===== src/rtl/rsr_seq_ctrl.sv =====
// rsr_seq_ctrl: load/shift/count sequencer for a WIDTH-bit right-shift register.
// A parallel word is taken over a valid/ready handshake and shifted out LSB
// first on sout, one bit per cycle with hold low, followed by a one-cycle done.
// Optional feature macro: RSR_SEQ_CTRL_PARITY_EN appends one even-parity bit
// (PAR state) after the data bits.
//
// Handshake: a word is transferred in any cycle where in_valid && in_ready;
// in_ready is high only in IDLE and never while rst is high, and in_valid
// outside IDLE is dropped (no queueing). sout_valid qualifies sout each cycle.
module rsr_seq_ctrl #(
   parameter int WIDTH = 4
) (
   input  logic             clk,
   input  logic             rst,
   input  logic             in_valid,
   input  logic [WIDTH-1:0] in_data,
   output logic             in_ready,
   input  logic             hold,
   output logic             sout,
   output logic             sout_valid,
   output logic             busy,
   output logic             done
);

   localparam int CW = (WIDTH > 1) ? $clog2(WIDTH) : 1;

`ifdef RSR_SEQ_CTRL_PARITY_EN
   typedef enum logic [1:0] {
      IDLE  = 2'd0,
      SHIFT = 2'd1,
      DONE  = 2'd2,
      PAR   = 2'd3
   } state_t;
`else
   typedef enum logic [1:0] {
      IDLE  = 2'd0,
      SHIFT = 2'd1,
      DONE  = 2'd2
   } state_t;
`endif

   state_t           state;
   logic [WIDTH-1:0] shreg;
   logic [CW-1:0]    cnt;
`ifdef RSR_SEQ_CTRL_PARITY_EN
   logic             par;
`endif

   // Sequencer: capture on handshake, shift while not held, count down to the last bit.
   always_ff @(posedge clk) begin
      if (rst) begin
         state <= IDLE;
         shreg <= '0;
         cnt   <= '0;
`ifdef RSR_SEQ_CTRL_PARITY_EN
         par   <= 1'b0;
`endif
      end else begin
         case (state)
            IDLE: begin
               if (in_valid) begin
                  shreg <= in_data;
                  cnt   <= CW'(WIDTH - 1);
`ifdef RSR_SEQ_CTRL_PARITY_EN
                  par   <= ^in_data;
`endif
                  state <= SHIFT;
               end
            end
            SHIFT: begin
               if (!hold) begin
                  shreg <= {1'b0, shreg[WIDTH-1:1]};
                  // cnt stops at zero: the exit is taken on the last bit instead of wrapping
                  if (cnt == '0) begin
`ifdef RSR_SEQ_CTRL_PARITY_EN
                     state <= PAR;
`else
                     state <= DONE;
`endif
                  end else begin
                     cnt <= cnt - 1'b1;
                  end
               end
            end
`ifdef RSR_SEQ_CTRL_PARITY_EN
            PAR: begin
               if (!hold) state <= DONE;
            end
`endif
            DONE: begin
               state <= IDLE;
            end
            default: begin
               state <= IDLE;
            end
         endcase
      end
   end

   // Status outputs decoded straight from the state register.
   assign in_ready = (state == IDLE) && !rst;
   assign busy     = (state != IDLE);
   assign done     = (state == DONE);

`ifdef RSR_SEQ_CTRL_PARITY_EN
   assign sout       = (state == PAR) ? par : shreg[0];
   assign sout_valid = ((state == SHIFT) || (state == PAR)) && !hold;
`else
   assign sout       = shreg[0];
   assign sout_valid = (state == SHIFT) && !hold;
`endif

endmodule


===== config.mk =====
export PLATFORM = ihp-sg13g2
export DESIGN_NAME = rsr_seq_ctrl
export DESIGN_NICKNAME = d
export VERILOG_FILES = /design/src/rtl/rsr_seq_ctrl.sv
export SDC_FILE = /design/constraint.sdc
export NUM_CORES = 1
export LEC_CHECK = 0
export BUFFER_PORTS_ARGS = -buffer_cell sg13g2_buf_2
export CAP_MARGIN = 20
export CELL_PAD_IN_SITES_DETAIL_PLACEMENT = 1
export CELL_PAD_IN_SITES_GLOBAL_PLACEMENT = 2
export CORE_AREA = 18 18 81 84
export CTS_BUF_LIST = sg13g2_buf_8 sg13g2_buf_16
export DETAILED_ROUTE_END_ITERATION = 8
export DIE_AREA = 0 0 99 102
export HOLD_SLACK_MARGIN = 0.08
export PLACE_DENSITY = 0.58
export SLEW_MARGIN = 0
export SYNTH_ARGS = -nofsm -noshare
export SYNTH_HDL_FRONTEND = slang
export SYNTH_SLANG_ARGS = --single-unit

===== constraint.sdc =====
create_clock -name clk -period 1.3 [get_ports clk]
set_input_delay 0.325 -clock clk [delete_from_list [all_inputs] [get_ports clk]]
set_output_delay 0.325 -clock clk [all_outputs]
set_load 0.01 [all_outputs]

; ---- Word level (Yosys, flattened, before mapping)
; Cells that the tools add are included.
; Widths: inputs -> output; s select.
[word_totals]
regBits = 8
inputBits = 8
out_inout_bits = 5
wordCells = 32
[op_classes]
addsub = 1
eq_ne = 6
muxes = 11
reduce_logical = 11
[op_table]
columns = cell, n
row1 = $mux 2, 6
row2 = $mux 4, 2
row3 = $ne 2x2->1 const B, 4
row4 = $pmux 2 s2, 2
row5 = $pmux 4 s2, 1
row6 = $reduce_and 3->1, 2
row7 = $logic_not 2->1, 2
row8 = $reduce_and 4->1, 1
row9 = $reduce_bool 2->1, 2
row10 = $eq 2x1->1 const B, 1
row11 = $eq 2x2->1 const B, 1
row12 = $logic_and 1x1->1, 2
row13 = $logic_not 1->1, 2
row14 = $sub 2x1->2 const B, 1

; ---- Logic depth before layout (Yosys ltp)
[depth]
depth_word = 4
depth_mapped = 5
ltp_nobuf = 3

; ---- Worst setup path before layout
; OpenSTA, ideal clock, no wires.
[synth_timing]
kind = reg-to-output
startpoint = register state[0]
endpoint = output in_ready
arrival_time_ns = 0.564
required_time_ns = 0.975
setup_slack_ns = 0.411
stages_incl_launch_ff = 5
n_path_buf = 2
cell_sequence = dfrbpq_1 -> buf_16 -> or2_1 -> buf_2 -> nor2_1
[synth_via]
elab_chain_cells = 2
[synth_rtl]
columns = item, line
row1 = from (decl), 42  ; state_t state;
row2 = from (signal assigned), 52  ; state <= IDLE;
row3 = from (signal assigned), 67  ; state <= SHIFT;
row4 = from (signal assigned), 78  ; state <= DONE;
row5 = $logic_not 2->1, 101  ; assign in_ready = (state == IDLE) && !rst;
row6 = $logic_and 1x1->1, 101
row7 = to (decl), 17  ; output logic in_ready,
; Every way passes these cells.

; ---- Final worst setup path
[layout_timing]
startpoint = register state[1]
endpoint = output sout_valid
[layout_via]
elab_chain_cells = 2
[layout_rtl]
columns = item, line
row1 = $eq 2x1->1, 110  ; assign sout_valid = (state == SHIFT) && !hold;
row2 = $logic_and 1x1->1, 110
row3 = to (decl), 20  ; output logic sout_valid,
; Every way passes these cells.

==> results_dict.tcl <==
set metrics [dict create \
    finalMaxSlewViolations 0 \
    p_leak_uw 0.183 \
    seq_area_um2 392 \
    maxCapViolCount 0 \
    setup_tns_ps 0 \
    hpwl_mm 1.41 \
    r2r-end "shreg[2]$_SDFFE_PP0P_" \
    hold_slack_ps 301 \
    grt-ovfl-total 0 \
    nFillCells 310 \
    rsz0062_at_grt "no" \
    taps 0 \
    syn_area_per_cell_um2 15.6 \
    area_delta_synth_final_pct 21.4 \
    synth.distinct_cells 19 \
    synthCells 55 \
    route.detailed.wl_per_inst_um 22.9 \
    hold_depth 2 \
    drt_iter0_markers 46 \
    numCtsBuffers 3 \
    nets 86 \
    tightest_slew_ps 157 \
    min_period_ps 1060 \
    root_buffer "buf_8" \
    r2r_slack_ps 440 \
    grt_pass1_wl_mm 3.07 \
    post-cts-setup-buffer-count 0 \
    drt-metal2-wl_mm 1.03 \
    status "finished, final reports clean" \
    metal3_length_um 703 \
    crit_fanout 8 \
    total_power_uw 683 \
    fp.coreArea_mm2 0.00401 \
    hold_viol_final 0 \
    worstPathRequired_ps 980 \
    min_to "shreg[0]$_SDFFE_PP0P_" \
    yosys.area.top_type "dfrbpq_1" \
    antenna_found_initial 0 \
    io_buffers 12 \
    drv_fanout 0 \
    io_pins 13 \
    crit_arrival_ps 730 \
    clockBufferDepth 2 \
    cts_tree "done" \
    grtUsageTotal 0.0295 \
    cts_resized 0 \
    antenna_cells 0 \
    initial_core_util 0.214 \
    r2r_start "state[0]$_SDFFE_PP0P_" \
    drive_gt1_frac 0.224 \
    r2r_cells 4 \
    netlist_area_um2 856 \
    ctsHoldBuffers 0 \
    min-delay-start "shreg[0]$_SDFFE_PP0P_" \
    cts.sinks 8 \
    critPathKind "register to output port" \
    worstSetupStartpointType "register" \
    die_area_mm2 0.0101 \
    grt_max_degree 9 \
    clkTransAtPathRegs_ps 20 \
    finalSetupViolCount 0 \
    fp-row-count 17 \
    wirelength_mm 1.74 \
    finalClockSkew_ps 2.14 \
    relSlewSlack 0.937 \
    peakVddDrop_v 0.00201 \
    synth_warnings 1 \
    multiInputGateArea_um2 365 \
    period_share 0.812 \
    synth_top_area_share 0.458 \
    crit_path_end_kind "output port" \
    die-height_um 102 \
    viasPerCell 5.33 \
    max_freq_mhz 948 \
    antenna_left 0 \
    synth_area_leaders "dfrbpq_1 46%, nand2b_1 6.4%, buf_16 5.3%" \
    ys_ff_latch 8 \
    yosys_most_used_dff "dfrbpq_1" \
    synthMostInstantiatedCell "dfrbpq_1" \
    metal4_length_um 4 \
    yosys-top-cells-count "8 x dfrbpq_1, 7 x inv_1, 6 x nand2b_1" \
    hp-class "register to register" \
    drc 0 \
    powerDensity_mw_per_mm2 657 \
    gp_congestion 0.452 \
    grt_pass1_vias 504 \
    yosysSeqAreaShare 0.458 \
    vias 405 \
    cts_max_level 1 \
    clock_latency_ps 120 \
    die_w_um 99 \
    drt-pass1-iter-count 4 \
]
where the power goes:
| group | switching (µW) | internal (µW) |
|---|---|---|
| registers | 9.88 | 360 |
| clock network | 67.4 | 169 |
| logic | 41.3 | 35.5 |
kinds of logic (layout without fill, tap and decap cells):
kind of cell / after synthesis / in the layout / share of synthesized area
and+or+nand+nor: 22 / 22 / 0.239
AOI/OAI and AO/OA: 15 / 15 / 0.186
buffers and inverters: 9 / 23 / 0.108
DFF: 8 / 8 / 0.458
other: 1 / 8 / 0.00848
area by class of cell:
cell class,count,share of cell area
clock buffers,3,0.0681
multi-input cells,37,0.351
repair buffers,13,0.112
tie cells,8,0.0558
flip-flops and latches,8,0.377
inverters,7,0.0366
worst max-delay path, stage by stage, from the launching register on:
cell,delay [ps]
dfrbpq_1,240
or2_1,160
nor2_2,100
buf_2,110
registers in the layout, summed over array words and instances, names as in the netlist:
| name | cells |
|---|---|
| cnt | 2 |
| state | 2 |
| shreg | 4 |
metrics by stage:
stage	cell area, µm²	instances	utilization	setup slack [ps]
floorplan	907	62	-	411
global route	1040	76	0.259	160
global placement	969	73	0.242	257
detailed placement	969	73	0.242	237
CTS	1040	76	0.259	217
finish	1040	76	0.259	245
cells in the final DEF, fill, tap and decap left out:
cell type / instances
o21ai_1: 5
nand2b_2: 1
buf_8: 3
nor3_1: 3
and2_1: 2
nor4_1: 1
nand2b_1: 6
a21o_1: 1
or2_1: 2
inv_1: 7
tiehi: 8
a221oi_1: 3
dfrbpq_1: 8
nor2b_1: 4
a21oi_1: 4
buf_1: 1
buf_2: 12
a22oi_1: 2
nor2_2: 1
nor2_1: 2
worst max path at each step:
stage                      end  slack [ps]                  start  cells past startpoint
floorplan             in_ready         410  state[0]$_SDFFE_PP0P_                      4
global placement    sout_valid         260                   hold                      4
detailed placement  sout_valid         240                   hold                      4
CTS                 sout_valid         220  state[1]$_SDFFE_PP0P_                      3
global route          in_ready         160  state[1]$_SDFFE_PP0P_                      3
finish              sout_valid         240  state[1]$_SDFFE_PP0P_                      3
layer usage:
layer,vias up,part of all wire,track usage
Metal1,229,-,-
Metal2,174,0.59,0.0757
Metal3,2,0.40,0.0453
Metal4,0,0.0023,0
Metal5,-,0,0
Note: power is estimated with default switching activity, not from simulation.
